<file path="config.mk">
export PLATFORM = asap7
export DESIGN_NAME = sort_host_ctrl_flat
export DESIGN_NICKNAME = d
export VERILOG_FILES = /design/src/rtl/sort_host_if.sv /design/src/rtl/sort_host_ctrl.sv /design/src/flat_wrapper.sv
export SDC_FILE = /design/constraint.sdc
export NUM_CORES = 1
export LEC_CHECK = 0
export ABC_AREA = 0
export CORE_MARGIN = 1
export CORE_UTILIZATION = 70
export CORNER = TC
export CTS_BUF_LIST = BUFx8_ASAP7_75t_R
export DETAILED_ROUTE_END_ITERATION = 12
export DONT_BUFFER_PORTS = 1
export PLACE_DENSITY = 0.88
export SLEW_MARGIN = 20
export SYNTH_ARGS = -nofsm -noshare
export SYNTH_HDL_FRONTEND = slang
export SYNTH_SLANG_ARGS = --single-unit
</file>
<file path="constraint.sdc">
# times in ps, capacitances in fF
create_clock -name clk -period 600 [get_ports clk]
set_input_delay 30 -clock clk [delete_from_list [all_inputs] [get_ports clk]]
set_output_delay 30 -clock clk [all_outputs]
set_load 2 [all_outputs]
</file>
<file path="src/rtl/sort_host_if.sv">
// Stream and sorter-side signal bundle for sort_host_ctrl.
// master = the host controller; slave = producer/consumer/sorter side.
interface sort_host_if #(
  parameter int N = 8,
  parameter int L = 4
);
  logic         in_valid;
  logic         in_ready;
  logic [N-1:0] in_data;
  logic         out_valid;
  logic         out_ready;
  logic [N-1:0] out_data;
  logic         busy;
  logic         timeout_err;
  logic         s_WrInit;
  logic         s_Rd;
  logic [L-1:0] s_RAddr;
  logic [N-1:0] s_DataIn;
  logic         s_start;
  logic [N-1:0] s_DataOut;
  logic         s_done;

  modport master (
    input  in_valid, in_data, out_ready, s_DataOut, s_done,
    output in_ready, out_valid, out_data, busy, timeout_err,
           s_WrInit, s_Rd, s_RAddr, s_DataIn, s_start
  );

  modport slave (
    output in_valid, in_data, out_ready, s_DataOut, s_done,
    input  in_ready, out_valid, out_data, busy, timeout_err,
           s_WrInit, s_Rd, s_RAddr, s_DataIn, s_start
  );
endinterface

</file>
<file path="src/rtl/sort_host_ctrl.sv">
// Host controller for sorting_top: loads DEPTH words, runs the sort,
// then streams the sorted RAM contents back out.
module sort_host_ctrl #(
  parameter int N       = 8,
  parameter int L       = 4,
  parameter int DEPTH   = 8,
  parameter int TIMEOUT = 1024
) (
  input  logic        clk,
  input  logic        rst,
  sort_host_if.master bus
);

  typedef enum logic [2:0] {
    S_LOAD,
    S_SETTLE,
    S_WAIT,
    S_RD_ISSUE,
    S_RD_CAPT,
    S_OUT_WAIT
  } state_t;

  localparam logic [L-1:0] LAST_IDX = L'(DEPTH - 1);
  localparam logic [31:0]  TMO_LAST = 32'(TIMEOUT - 1);

  state_t       state_q;
  logic [L-1:0] idx_q;
  logic [31:0]  timer_q;
  logic         wr_q;
  logic         rd_q;
  logic         start_q;
  logic [L-1:0] raddr_q;
  logic [N-1:0] din_q;
  logic         ovalid_q;
  logic [N-1:0] odata_q;
  logic         terr_q;

  // Sorter strobes are set on the transition into the state that owns them,
  // so each one is a clean registered level for exactly that state.
  always_ff @(posedge clk or posedge rst) begin
    if (rst) begin
      state_q  <= S_LOAD;
      idx_q    <= '0;
      timer_q  <= '0;
      wr_q     <= 1'b0;
      rd_q     <= 1'b0;
      start_q  <= 1'b0;
      raddr_q  <= '0;
      din_q    <= '0;
      ovalid_q <= 1'b0;
      odata_q  <= '0;
      terr_q   <= 1'b0;
    end else begin
      case (state_q)
        S_LOAD: begin
          if (bus.in_valid) begin
            wr_q    <= 1'b1;
            raddr_q <= idx_q;
            din_q   <= bus.in_data;
            if (idx_q == LAST_IDX) begin
              idx_q   <= '0;
              state_q <= S_SETTLE;
            end else begin
              idx_q <= idx_q + 1'b1;
            end
          end else begin
            wr_q <= 1'b0;
          end
        end
        S_SETTLE: begin
          wr_q    <= 1'b0;
          start_q <= 1'b1;
          timer_q <= '0;
          state_q <= S_WAIT;
        end
        S_WAIT: begin
          // done takes priority over an expiring timer
          if (bus.s_done) begin
            start_q <= 1'b0;
            rd_q    <= 1'b1;
            raddr_q <= idx_q;
            state_q <= S_RD_ISSUE;
          end else if (timer_q == TMO_LAST) begin
            start_q <= 1'b0;
            terr_q  <= 1'b1;
            idx_q   <= '0;
            state_q <= S_LOAD;
          end else begin
            timer_q <= timer_q + 1'b1;
          end
        end
        S_RD_ISSUE: begin
          rd_q    <= 1'b0;
          state_q <= S_RD_CAPT;
        end
        S_RD_CAPT: begin
          odata_q  <= bus.s_DataOut;
          ovalid_q <= 1'b1;
          state_q  <= S_OUT_WAIT;
        end
        S_OUT_WAIT: begin
          if (bus.out_ready) begin
            ovalid_q <= 1'b0;
            if (idx_q == LAST_IDX) begin
              idx_q   <= '0;
              state_q <= S_LOAD;
            end else begin
              idx_q   <= idx_q + 1'b1;
              rd_q    <= 1'b1;
              raddr_q <= idx_q + 1'b1;
              state_q <= S_RD_ISSUE;
            end
          end
        end
        default: state_q <= S_LOAD;
      endcase
    end
  end

  assign bus.in_ready    = (state_q == S_LOAD) && !rst;
  assign bus.busy        = !((state_q == S_LOAD) && (idx_q == '0));
  assign bus.s_WrInit    = wr_q;
  assign bus.s_Rd        = rd_q;
  assign bus.s_start     = start_q;
  assign bus.s_RAddr     = raddr_q;
  assign bus.s_DataIn    = din_q;
  assign bus.out_valid   = ovalid_q;
  assign bus.out_data    = odata_q;
  assign bus.timeout_err = terr_q;

endmodule

</file>
<file path="src/flat_wrapper.sv">
// flat-port wrapper written by rule: the top's interface ports become plain ports
module sort_host_ctrl_flat 
#(
  parameter int N       = 8,
  parameter int L       = 4,
  parameter int DEPTH   = 8,
  parameter int TIMEOUT = 1024
)
  (clk, rst, bus_in_valid, bus_in_data, bus_out_ready, bus_s_DataOut, bus_s_done, bus_in_ready, bus_out_valid, bus_out_data, bus_busy, bus_timeout_err, bus_s_WrInit, bus_s_Rd, bus_s_RAddr, bus_s_DataIn, bus_s_start);
  sort_host_if #(.N(N), .L(L)) bus_i ();
  input  logic clk;
  input  logic rst;
  input wire logic [$bits(bus_i.in_valid)-1:0] bus_in_valid;
  input wire logic [$bits(bus_i.in_data)-1:0] bus_in_data;
  input wire logic [$bits(bus_i.out_ready)-1:0] bus_out_ready;
  input wire logic [$bits(bus_i.s_DataOut)-1:0] bus_s_DataOut;
  input wire logic [$bits(bus_i.s_done)-1:0] bus_s_done;
  output wire logic [$bits(bus_i.in_ready)-1:0] bus_in_ready;
  output wire logic [$bits(bus_i.out_valid)-1:0] bus_out_valid;
  output wire logic [$bits(bus_i.out_data)-1:0] bus_out_data;
  output wire logic [$bits(bus_i.busy)-1:0] bus_busy;
  output wire logic [$bits(bus_i.timeout_err)-1:0] bus_timeout_err;
  output wire logic [$bits(bus_i.s_WrInit)-1:0] bus_s_WrInit;
  output wire logic [$bits(bus_i.s_Rd)-1:0] bus_s_Rd;
  output wire logic [$bits(bus_i.s_RAddr)-1:0] bus_s_RAddr;
  output wire logic [$bits(bus_i.s_DataIn)-1:0] bus_s_DataIn;
  output wire logic [$bits(bus_i.s_start)-1:0] bus_s_start;
  assign bus_i.in_valid = bus_in_valid;
  assign bus_i.in_data = bus_in_data;
  assign bus_i.out_ready = bus_out_ready;
  assign bus_i.s_DataOut = bus_s_DataOut;
  assign bus_i.s_done = bus_s_done;
  assign bus_in_ready = bus_i.in_ready;
  assign bus_out_valid = bus_i.out_valid;
  assign bus_out_data = bus_i.out_data;
  assign bus_busy = bus_i.busy;
  assign bus_timeout_err = bus_i.timeout_err;
  assign bus_s_WrInit = bus_i.s_WrInit;
  assign bus_s_Rd = bus_i.s_Rd;
  assign bus_s_RAddr = bus_i.s_RAddr;
  assign bus_s_DataIn = bus_i.s_DataIn;
  assign bus_s_start = bus_i.s_start;
  sort_host_ctrl #(.N(N), .L(L), .DEPTH(DEPTH), .TIMEOUT(TIMEOUT)) u_core (.clk(clk), .rst(rst), .bus(bus_i));
endmodule
</file>
==> results.json, run 1 <==
{
  "netlist.top_cell.by_area": "DFFASRHQNx1_ASAP7_75t_R",
  "cell_depth_of_the_worst_min_delay_path": 2,
  "final_layout_size_suffix_gt1_share_pct": 20.8,
  "tritoncts_clock_tree": "done",
  "power.net_switching_mw": 0.208,
  "sequentialPowerShare_pct": 32.7,
  "yosys_warnings": 1,
  "design_area_um2": 59.9,
  "tritoncts.num_buffers": 9,
  "postLayoutCoreUtil_pct": 82.8,
  "cp-end-kind": "register",
  "place_area_um2": 56.0,
  "ys_types": 31,
  "crit_path_start_kind": "register",
  "placeableCoreArea_um2": 72.3,
  "rsz0062_at_grt": "false",
  "powerDensity_mw_per_mm2": 8430,
  "placementRows": 31,
  "final_hold_viol_count": 0,
  "clock_tree.root_cell": "BUFx8_ASAP7_75t_R",
  "post_synth.cell_area_avg_um2": 0.136,
  "cts.repair_timing.setup_buffer_count": 0,
  "cts_buffer_depth": 2,
  "p_clk_share_pct": 21.8,
  "hold_buffers": 19,
  "final.setup_skew_ps": 2.72,
  "timing_worst_setup_path_type": "reg2reg",
  "cp_data_arrival_time_ps": 425,
  "placed_cells": 498,
  "cp_data_required_time_ps": 633,
  "place.gp.congestion": 0.557,
  "worstRegToRegCells": 6,
  "numPortBuffers": 0,
  "max_slew_margin_pct": 36.8,
  "leakage_nw": 40.4,
  "multi_input_area_um2": 24.2,
  "worstSkewPairLatency_ps": 52,
  "max_cap_violations": 0,
  "cts_num_sinks": 64,
  "routed.top_layer": "M5",
  "final_cell_count_no_fill": 537,
  "m2Wirelength_um": 325,
  "period_utilization_pct": 65.4,
  "number_of_global_route_vias_before_repair": 3457,
  "insertedDiodeCount": 0,
  "grtUsageTotal_pct": 10.7,
  "wl_m4_um": 131,
  "fin_setup_tns_ps": 0,
  "power_report.internal_total_mw": 0.296,
  "cts.htree.levels": 3,
  "syn_to_final_growth_pct": 13.0,
  "global_route_total_overflow": 0,
  "initial_util_pct": 73.3,
  "nNetsFinal": 491,
  "detail_route.drc_violations": 0,
  "status": "complete, no violations",
  "die_width_um": 10.7,
  "layout.cells.most_common_list": "DFFASRHQNx1_ASAP7_75t_R, TIEHIx1_ASAP7_75t_R, INVx1_ASAP7_75t_R, AO21x1_ASAP7_75t_R",
  "dr.first_iter.drc_count": 107,
  "post_synth_main_area_contributors": "DFFASRHQNx1_ASAP7_75t_R, AO21x1_ASAP7_75t_R, OA21x2_ASAP7_75t_R",
  "worst_pin_slew_ps": 202,
  "path_max_fanout": 11,
  "grt_start_max_net_pins": 66,
  "io-pin-count": 48,
  "first_pass_iters": 4,
  "antenna_violating_nets_post_route": 0,
  "place.detailed.hpwl_um": 649,
  "post_synth_instance_area_um2": 53.0,
  "register_area_um2": 24.3,
  "synth-seq-area-share_pct": 45.8,
  "power.combinational.fraction_pct": 45.6,
  "final-max-slew-violation-count": 0,
  "synth_cells": 391,
  "timing.hold.ws_ps": 0.856,
  "fp.dieArea_um2": 115,
  "fraction_of_power_spent_switching_nets_pct": 41.3,
  "m3_length_um": 489,
  "max_clock_freq_mhz": 2550,
  "route.final.wire_length_um": 973,
  "die-height_um": 10.7,
  "irDropWorstVdd_mv": 3.01,
  "worst_hold_path_type": "in2reg",
  "cts.clk_slew.worst_paths_ps": 15,
  "post_layout_minimum_cycle_time_ps": 392,
  "detailroute.via_count": 3878,
  "ffs_latches_synth": 64,
  "via_per_inst": 7.22,
  "post_cts_resize_count": 0,
  "setup_viol": 0,
  "fillCellCount": 297,
  "wl_per_cell_um": 1.81,
  "yosysTopAreaCellShare_pct": 45.8,
  "global_route_wire_length_before_repair_um": 1590
}
power groups by stage:
stage	Combinational, mW	Sequential, mW	Clock (mW)
after floorplan	0.222	0.158	0
after global placement	0.221	0.165	0
after detailed placement	0.224	0.166	0
after CTS	0.228	0.164	0.110
after global routing	0.240	0.167	0.114
final	0.230	0.165	0.110
routing by layer:
layer  vias to the layer above  global-route usage, %
M1                        1435                      -
M2                        2079                   24.4
M3                         328                   22.1
M4                          36                   2.81
M5                           0                   3.26
M6                           0                      0
M7                           -                      0
cell families after synthesis:
logic type,synth area share (%)
AND/OR/NAND/NOR,22.0
AO/OA/AOI/OAI,23.1
buffers and inverters,8.39
flip-flops,45.8
XOR/XNOR,0.605
other,0.0825
per-stage QoR:
step	power (mW)	setup slack, ps
after floorplan	0.380	267
after global placement	0.386	212
after detailed placement	0.390	207
after CTS	0.502	212
after global routing	0.521	202
final	0.505	208
synth_stat cells, drive strengths merged:
cell       number
DFFASRHQN      64
NOR3            1
AND4            8
OR3            30
AO222           1
TIEHI           1
AND5            6
OR2            13
AND3           10
NAND2          19
AO32            2
BUF            20
AO221           1
OR4            20
OAI21          23
NAND3           1
XNOR2           2
INV            62
AND2            8
NOR2            9
OA211           1
OA222           1
AO22            1
AOI21          15
AOI211          1
OA21           30
AO21           41
worst paths after layout:
| path | startpoint | end | slack [ps] |
|---|---|---|---|
| worst min-delay path | bus_s_DataOut[1] | u_core.bus.out_data[1] | 0.9 |
| worst min register to register | u_core.bus.timeout_err | u_core.bus.timeout_err | 55 |
| min in group asynchronous | rst | u_core.bus.out_data[3] | 10 |
| max in group asynchronous | rst | u_core.bus.timeout_err | 539 |
| worst max-delay path | u_core.timer_q[0] | u_core.timer_q[22] | 208 |
| worst max register to register | u_core.timer_q[0] | u_core.timer_q[22] | 208 |
worst max-delay path, stage by stage, from the launching register on:
cell and delay, ps:
DFFASRHQNx1_ASAP7_75t_R 73, OR4x1_ASAP7_75t_R 68, OR3x1_ASAP7_75t_R 67, OR4x1_ASAP7_75t_R 71
OR3x1_ASAP7_75t_R 44, OR3x1_ASAP7_75t_R 33, AOI21x1_ASAP7_75t_R 13
cell type report:
class	instances	area share, %
Clock buffer	10	2.92
Clock inverter	6	0.706
Tap cell	62	3.02
Sequential cell	64	40.5
Multi-Input combinational cell	244	40.5
Timing Repair Buffer	25	3.09
Tie cell	64	4.68
Inverter	62	4.55
registers in the layout (all words and copies together), names as in the netlist:
name / cells
u_core.bus.out_data: 8
u_core.bus.out_valid: 1
u_core.bus.s_DataIn: 8
u_core.bus.s_RAddr: 4
u_core.bus.s_Rd: 1
u_core.bus.s_WrInit: 1
u_core.bus.s_start: 1
u_core.bus.timeout_err: 1
u_core.idx_q: 4
u_core.state_q: 3
u_core.timer_q: 32
Power figures use the tool's default switching activity.
==> run 2: changes to the inputs <==
Settings changed: CORE_UTILIZATION 70 to 59, PLACE_DENSITY 0.88 to 0.79.
Clock period 600 ps to 330 ps, I/O delays scaled along.
==> run 2 against run 1 <==
- the run now ends with hold timing unresolved
- setup slack worse by 200 ps
- sequential share of layout area down 3.4 points
- worst hold slack worse by 8.5 ps
- via count up 5.8%
- critical path type unchanged
- largest power group unchanged
==> results.json, run 2 (synthesis gave the netlist of run 1 again) <==
{
  "place.gp.congestion": 0.571,
  "antenna_violating_nets_post_route": 0,
  "routed.top_layer": "M5",
  "layout.cells.most_common_list": "DFFASRHQNx1_ASAP7_75t_R, TIEHIx1_ASAP7_75t_R, INVx1_ASAP7_75t_R, BUFx3_ASAP7_75t_R, AO21x1_ASAP7_75t_R",
  "m2Wirelength_um": 366,
  "initial_util_pct": 61.1,
  "fillCellCount": 416,
  "fp.dieArea_um2": 132,
  "crit_path_start_kind": "register",
  "status": "finished with violations",
  "cts.clk_slew.worst_paths_ps": 17,
  "via_per_inst": 6.80,
  "global_route_wire_length_before_repair_um": 1730,
  "route.final.wire_length_um": 1050,
  "io-pin-count": 48,
  "grt_start_max_net_pins": 65,
  "place.detailed.hpwl_um": 709,
  "worst_pin_slew_ps": 207,
  "setup_viol": 0,
  "timing.hold.ws_ps": -7.68,
  "max_clock_freq_mhz": 3090,
  "tritoncts.num_buffers": 9,
  "dr.first_iter.drc_count": 91,
  "timing_worst_setup_path_type": "reg2reg",
  "irDropWorstVdd_mv": 6.61,
  "power_report.internal_total_mw": 0.596,
  "tritoncts_clock_tree": "done",
  "cts.htree.levels": 3,
  "worstSkewPairLatency_ps": 54,
  "cp-end-kind": "register",
  "placeableCoreArea_um2": 86.8,
  "number_of_global_route_vias_before_repair": 3712,
  "global_route_total_overflow": 0,
  "power.net_switching_mw": 0.401,
  "leakage_nw": 50.8,
  "max_slew_margin_pct": 35.2,
  "place_area_um2": 59.8,
  "powerDensity_mw_per_mm2": 15300,
  "final_critical_path_setup_slack_ps": 6.26,
  "period_utilization_pct": 98.1,
  "cts_buffer_depth": 2,
  "final_hold_viol_count": 5,
  "slack_of_the_worst_reg_to_reg_path_ps": 6,
  "p_clk_share_pct": 20.9,
  "numPortBuffers": 0,
  "first_pass_iters": 3,
  "detail_route.drc_violations": 0,
  "post_layout_minimum_cycle_time_ps": 324,
  "fraction_of_power_spent_switching_nets_pct": 40.3,
  "final.setup_skew_ps": 4.67,
  "failed_checks": "hold timing",
  "clock_tree.root_cell": "BUFx8_ASAP7_75t_R",
  "grtUsageTotal_pct": 9.84,
  "largest_register_ff_count": 32,
  "detailroute.via_count": 4103,
  "cts_num_sinks": 64,
  "die_width_um": 11.5,
  "design_area_um2": 65.3,
  "path_max_fanout": 6,
  "rsz0062_at_grt": "false",
  "power.combinational.fraction_pct": 50.1,
  "final_layout_size_suffix_gt1_share_pct": 30.1,
  "place_ws_ps": -11.8,
  "wl_per_cell_um": 1.74,
  "cp_data_required_time_ps": 366,
  "placementRows": 34,
  "max_cap_violations": 0,
  "die-height_um": 11.5,
  "syn_to_final_growth_pct": 23.3,
  "max_flop_register": "u_core.timer_q",
  "worst_hold_path_type": "in2async",
  "register_area_um2": 24.3,
  "m3_length_um": 541,
  "insertedDiodeCount": 0,
  "wl_m4_um": 118,
  "cp_data_arrival_time_ps": 360,
  "sequentialPowerShare_pct": 29.0,
  "final-max-slew-violation-count": 0,
  "nNetsFinal": 551,
  "multi_input_area_um2": 24.3
}
run 2: cell count changes in the layout (fill, tap and decap cells not counted), sizes merged:
| cell | before | now |
|---|---|---|
| BUF | 35 | 95 |
run 2: timing repair:
action                                  4_1_cts  5_1_grt
endpoints found under the hold margin        23        0
setup buffers                                 1        4
endpoints found under the setup margin       10        4
pin swaps                                     0        5
resized for setup                             1        0
hold buffers                                 39        0
run 2: area by class of cell:
type,count,area share (%)
repair buffers,85,10.8
clock buffers,10,2.68
multi-input cells,244,37.1
flip-flops and latches,64,37.1
tie cells,64,4.28
well taps,68,3.03
inverters,62,4.17
clock inverters,6,0.803
run 2: power groups by stage:
stage	Sequential [mW]	Clock, mW	Combinational, mW
detailed placement	0.293	0	0.445
floorplan	0.287	0	0.404
finish	0.289	0.208	0.500
global placement	0.292	0	0.440
global route	0.292	0.217	0.523
CTS	0.289	0.209	0.495
run 2: worst paths after layout:
path / start / endpoint / depth (start not counted)
min in group clk: bus_s_DataOut[5] / u_core.bus.out_data[5] / 3
setup reg to reg: u_core.timer_q[1] / u_core.timer_q[26] / 7
hold / removal: rst / u_core.bus.out_data[2] / 2
max in group asynchronous: rst / u_core.timer_q[12] / 2
setup / recovery: u_core.timer_q[1] / u_core.timer_q[26] / 7
hold reg to reg: u_core.bus.timeout_err / u_core.bus.timeout_err / 1
run 2: metal layers:
| layer | vias up | track usage [%] |
|---|---|---|
| M1 | 1555 | - |
| M3 | 280 | 20.2 |
| M2 | 2237 | 22.7 |
| M6 | 0 | 0 |
| M4 | 31 | 2.71 |
| M5 | 0 | 2.52 |
| M7 | - | 0 |
run 2: per-stage QoR:
| stage | utilization, % | hold slack, ps | std cells | total power, mW | TNS, ps |
|---|---|---|---|---|---|
| 2_1_floorplan | - | 27.2 | 454 | 0.691 | -1.26 |
| 3_3_place_gp | 68.9 | 24.1 | 543 | 0.732 | -23.9 |
| 3_5_place_dp | 68.9 | 24.0 | 543 | 0.738 | -45.8 |
| 4_1_cts | 74.9 | 1.86 | 599 | 0.993 | 0 |
| 5_1_grt | 75.3 | 0.845 | 603 | 1.03 | 0 |
| 6_report | 75.3 | -7.68 | 603 | 0.997 | 0 |
run 2: worst max-delay path: stages, from the launching register on:
cell and delay, ps:
DFFASRHQNx1_ASAP7_75t_R 64, OR4x2_ASAP7_75t_R 58, OR3x1_ASAP7_75t_R 37, BUFx3_ASAP7_75t_R 26
OR3x1_ASAP7_75t_R 41, NOR2x1_ASAP7_75t_R 22, AND5x1_ASAP7_75t_R 41, AO21x2_ASAP7_75t_R 18
==> run 3: changes to the inputs <==
Settings changed: RECOVER_POWER from default to 25, SLEW_MARGIN 20 to default.
==> run 3 against run 2 <==
- the flow now finishes without violations
- first-iteration DRC count up 9.9%
- core utilization hardly changed
- critical path depth unchanged
- final cell count unchanged
- routed wire length about the same
- critical path type unchanged
- clock power about the same
- via count fell by 0.15%
- largest power group unchanged
- non-clock buffer count did not move
==> results.json, run 3 (synthesis gave the netlist of run 1 again) <==
{
  "status": "complete, no violations",
  "placeableCoreArea_um2": 86.8,
  "fillCellCount": 418,
  "finalPower_mw": 0.997,
  "wl_per_cell_um": 1.74,
  "die-height_um": 11.5,
  "fp.dieArea_um2": 132,
  "crit_path_start_kind": "register",
  "tritoncts.num_buffers": 9,
  "sequentialPowerShare_pct": 29.0,
  "max_slew_margin_pct": 9.37,
  "final_critical_path_setup_slack_ps": 6.26,
  "grt_start_max_net_pins": 65,
  "path_depth": 7,
  "detailroute.via_count": 4097,
  "worst-path-buf-inv": 1,
  "cell_depth_of_the_worst_min_delay_path": 3,
  "crit_path_top_delay_cell": "DFFASRHQNx1_ASAP7_75t_R",
  "cp-end-kind": "register",
  "final_cell_count_no_fill": 603,
  "via_per_inst": 6.79,
  "period_utilization_pct": 98.1,
  "max_cap_violations": 0,
  "fraction_of_power_spent_switching_nets_pct": 40.3,
  "numPortBuffers": 0,
  "worst_hold_path_type": "in2reg",
  "layout.cells.most_common_list": "DFFASRHQNx1_ASAP7_75t_R, TIEHIx1_ASAP7_75t_R, INVx1_ASAP7_75t_R, BUFx3_ASAP7_75t_R",
  "final.setup_skew_ps": 4.67,
  "largest_register_ff_count": 32,
  "final_layout_size_suffix_gt1_share_pct": 29.9,
  "timing_worst_setup_path_type": "reg2reg",
  "number_of_global_route_vias_before_repair": 3712,
  "placementRows": 34,
  "max_clock_freq_mhz": 3090,
  "path_max_fanout": 6,
  "cpLargestDelayFamily": "simple AND/OR/NAND/NOR gates",
  "nNetsFinal": 551,
  "global_route_wire_length_before_repair_um": 1730,
  "cts.htree.levels": 3,
  "cp_common_cell": "OR3x1_ASAP7_75t_R",
  "place_area_um2": 59.8,
  "die_width_um": 11.5,
  "cts_num_sinks": 64,
  "dr.first_iter.drc_count": 100,
  "io-pin-count": 48,
  "power.combinational.fraction_pct": 50.1,
  "final-max-slew-violation-count": 0,
  "power.net_switching_mw": 0.401,
  "design_area_um2": 65.3,
  "cp_data_arrival_time_ps": 360,
  "p_clk_share_pct": 20.9,
  "initial_util_pct": 61.1,
  "clock_tree.root_cell": "BUFx8_ASAP7_75t_R",
  "cts_buffer_depth": 2,
  "placed_cells": 543,
  "tritoncts_clock_tree": "done",
  "worstSkewPairLatency_ps": 54,
  "powerDensity_mw_per_mm2": 15300,
  "detail_route.drc_violations": 0,
  "place.detailed.hpwl_um": 709,
  "syn_to_final_growth_pct": 23.2,
  "route.final.wire_length_um": 1050,
  "post_layout_minimum_cycle_time_ps": 324,
  "leakage_nw": 50.7,
  "power_report.internal_total_mw": 0.596,
  "setup_viol": 0,
  "slack_of_the_worst_reg_to_reg_path_ps": 6,
  "insertedDiodeCount": 0,
  "max_flop_register": "u_core.timer_q",
  "first_pass_iters": 3,
  "grtUsageTotal_pct": 9.84,
  "irDropWorstVdd_mv": 6.61,
  "final_hold_viol_count": 0,
  "place.gp.congestion": 0.571,
  "worst_path_largest_cell_delay_ps": 64,
  "rsz0062_at_grt": "false",
  "crit_chain": "OR4x2 > OR3x1 > BUFx3 > OR3x1 > NOR2x1 > AND5x1 > AO21x2",
  "global_route_total_overflow": 0,
  "place_ws_ps": -11.8,
  "antenna_violating_nets_post_route": 0,
  "cp_data_required_time_ps": 366,
  "worstRegToRegCells": 7,
  "cts.clk_slew.worst_paths_ps": 17,
  "worst_pin_slew_ps": 290
}
[run 3: final cells by class]
class	count	area [um^2]	area share [%]
sequential	64	24.3	37.1
multi-input combinational	244	24.3	37.1
timing repair buffer	85	7.03	10.8
tie	64	2.80	4.29
inverter	62	2.71	4.15
tap	68	1.98	3.04
clock buffer	10	1.75	2.68
clock inverter	6	0.525	0.804
[run 3: layer usage]
metal	track usage (%)	wire length [um]	vias to the layer above
M1	-	-	1555
M2	22.7	368	2233
M3	20.2	540	278
M4	2.71	116	31
M5	2.52	23	0
M6	0	0	0
M7	0	0	-
[run 3: through the flow]
| stage | setup TNS [ps] | util (%) | hold WS (ps) |
|---|---|---|---|
| after floorplan | -1.26 | - | 27.2 |
| after global placement | -23.9 | 68.9 | 24.1 |
| after detailed placement | -45.8 | 68.9 | 24.0 |
| after CTS | 0 | 74.9 | 1.86 |
| after global routing | 0 | 75.3 | 0.845 |
| final | 0 | 75.3 | 1.22 |
[run 3: final timing paths]
kind                                              from                endpoint
min in group asynchronous                          rst  u_core.bus.out_data[2]
worst max-delay path                 u_core.timer_q[1]      u_core.timer_q[26]
worst min-delay path                  bus_s_DataOut[5]  u_core.bus.out_data[5]
max in group asynchronous                          rst      u_core.timer_q[12]
worst max register to register       u_core.timer_q[1]      u_core.timer_q[26]
worst min register to register  u_core.bus.timeout_err  u_core.bus.timeout_err
[run 3: worst register-to-register path: stages, from the launching register on]
cell and delay, ps:
DFFASRHQNx1_ASAP7_75t_R 64, OR4x2_ASAP7_75t_R 58, OR3x1_ASAP7_75t_R 38, BUFx3_ASAP7_75t_R 26
OR3x1_ASAP7_75t_R 41, NOR2x1_ASAP7_75t_R 22, AND5x1_ASAP7_75t_R 41, AO21x2_ASAP7_75t_R 18
[run 3: timing repair]
item | in CTS | in global routing
hold endpoints to repair | 23 | 0
setup endpoints to repair | 10 | 4
setup buffers | 1 | 4
gates resized for setup | 1 | 0
hold buffers | 39 | 0
pin swaps | 0 | 5
[run 3: power by group through the flow]
stage / clock [mW] / combinational [mW] / sequential, mW
2_1_floorplan: 0 / 0.404 / 0.287
3_3_place_gp: 0 / 0.440 / 0.292
3_5_place_dp: 0 / 0.445 / 0.293
4_1_cts: 0.209 / 0.495 / 0.289
5_1_grt: 0.217 / 0.522 / 0.293
6_report: 0.208 / 0.499 / 0.290
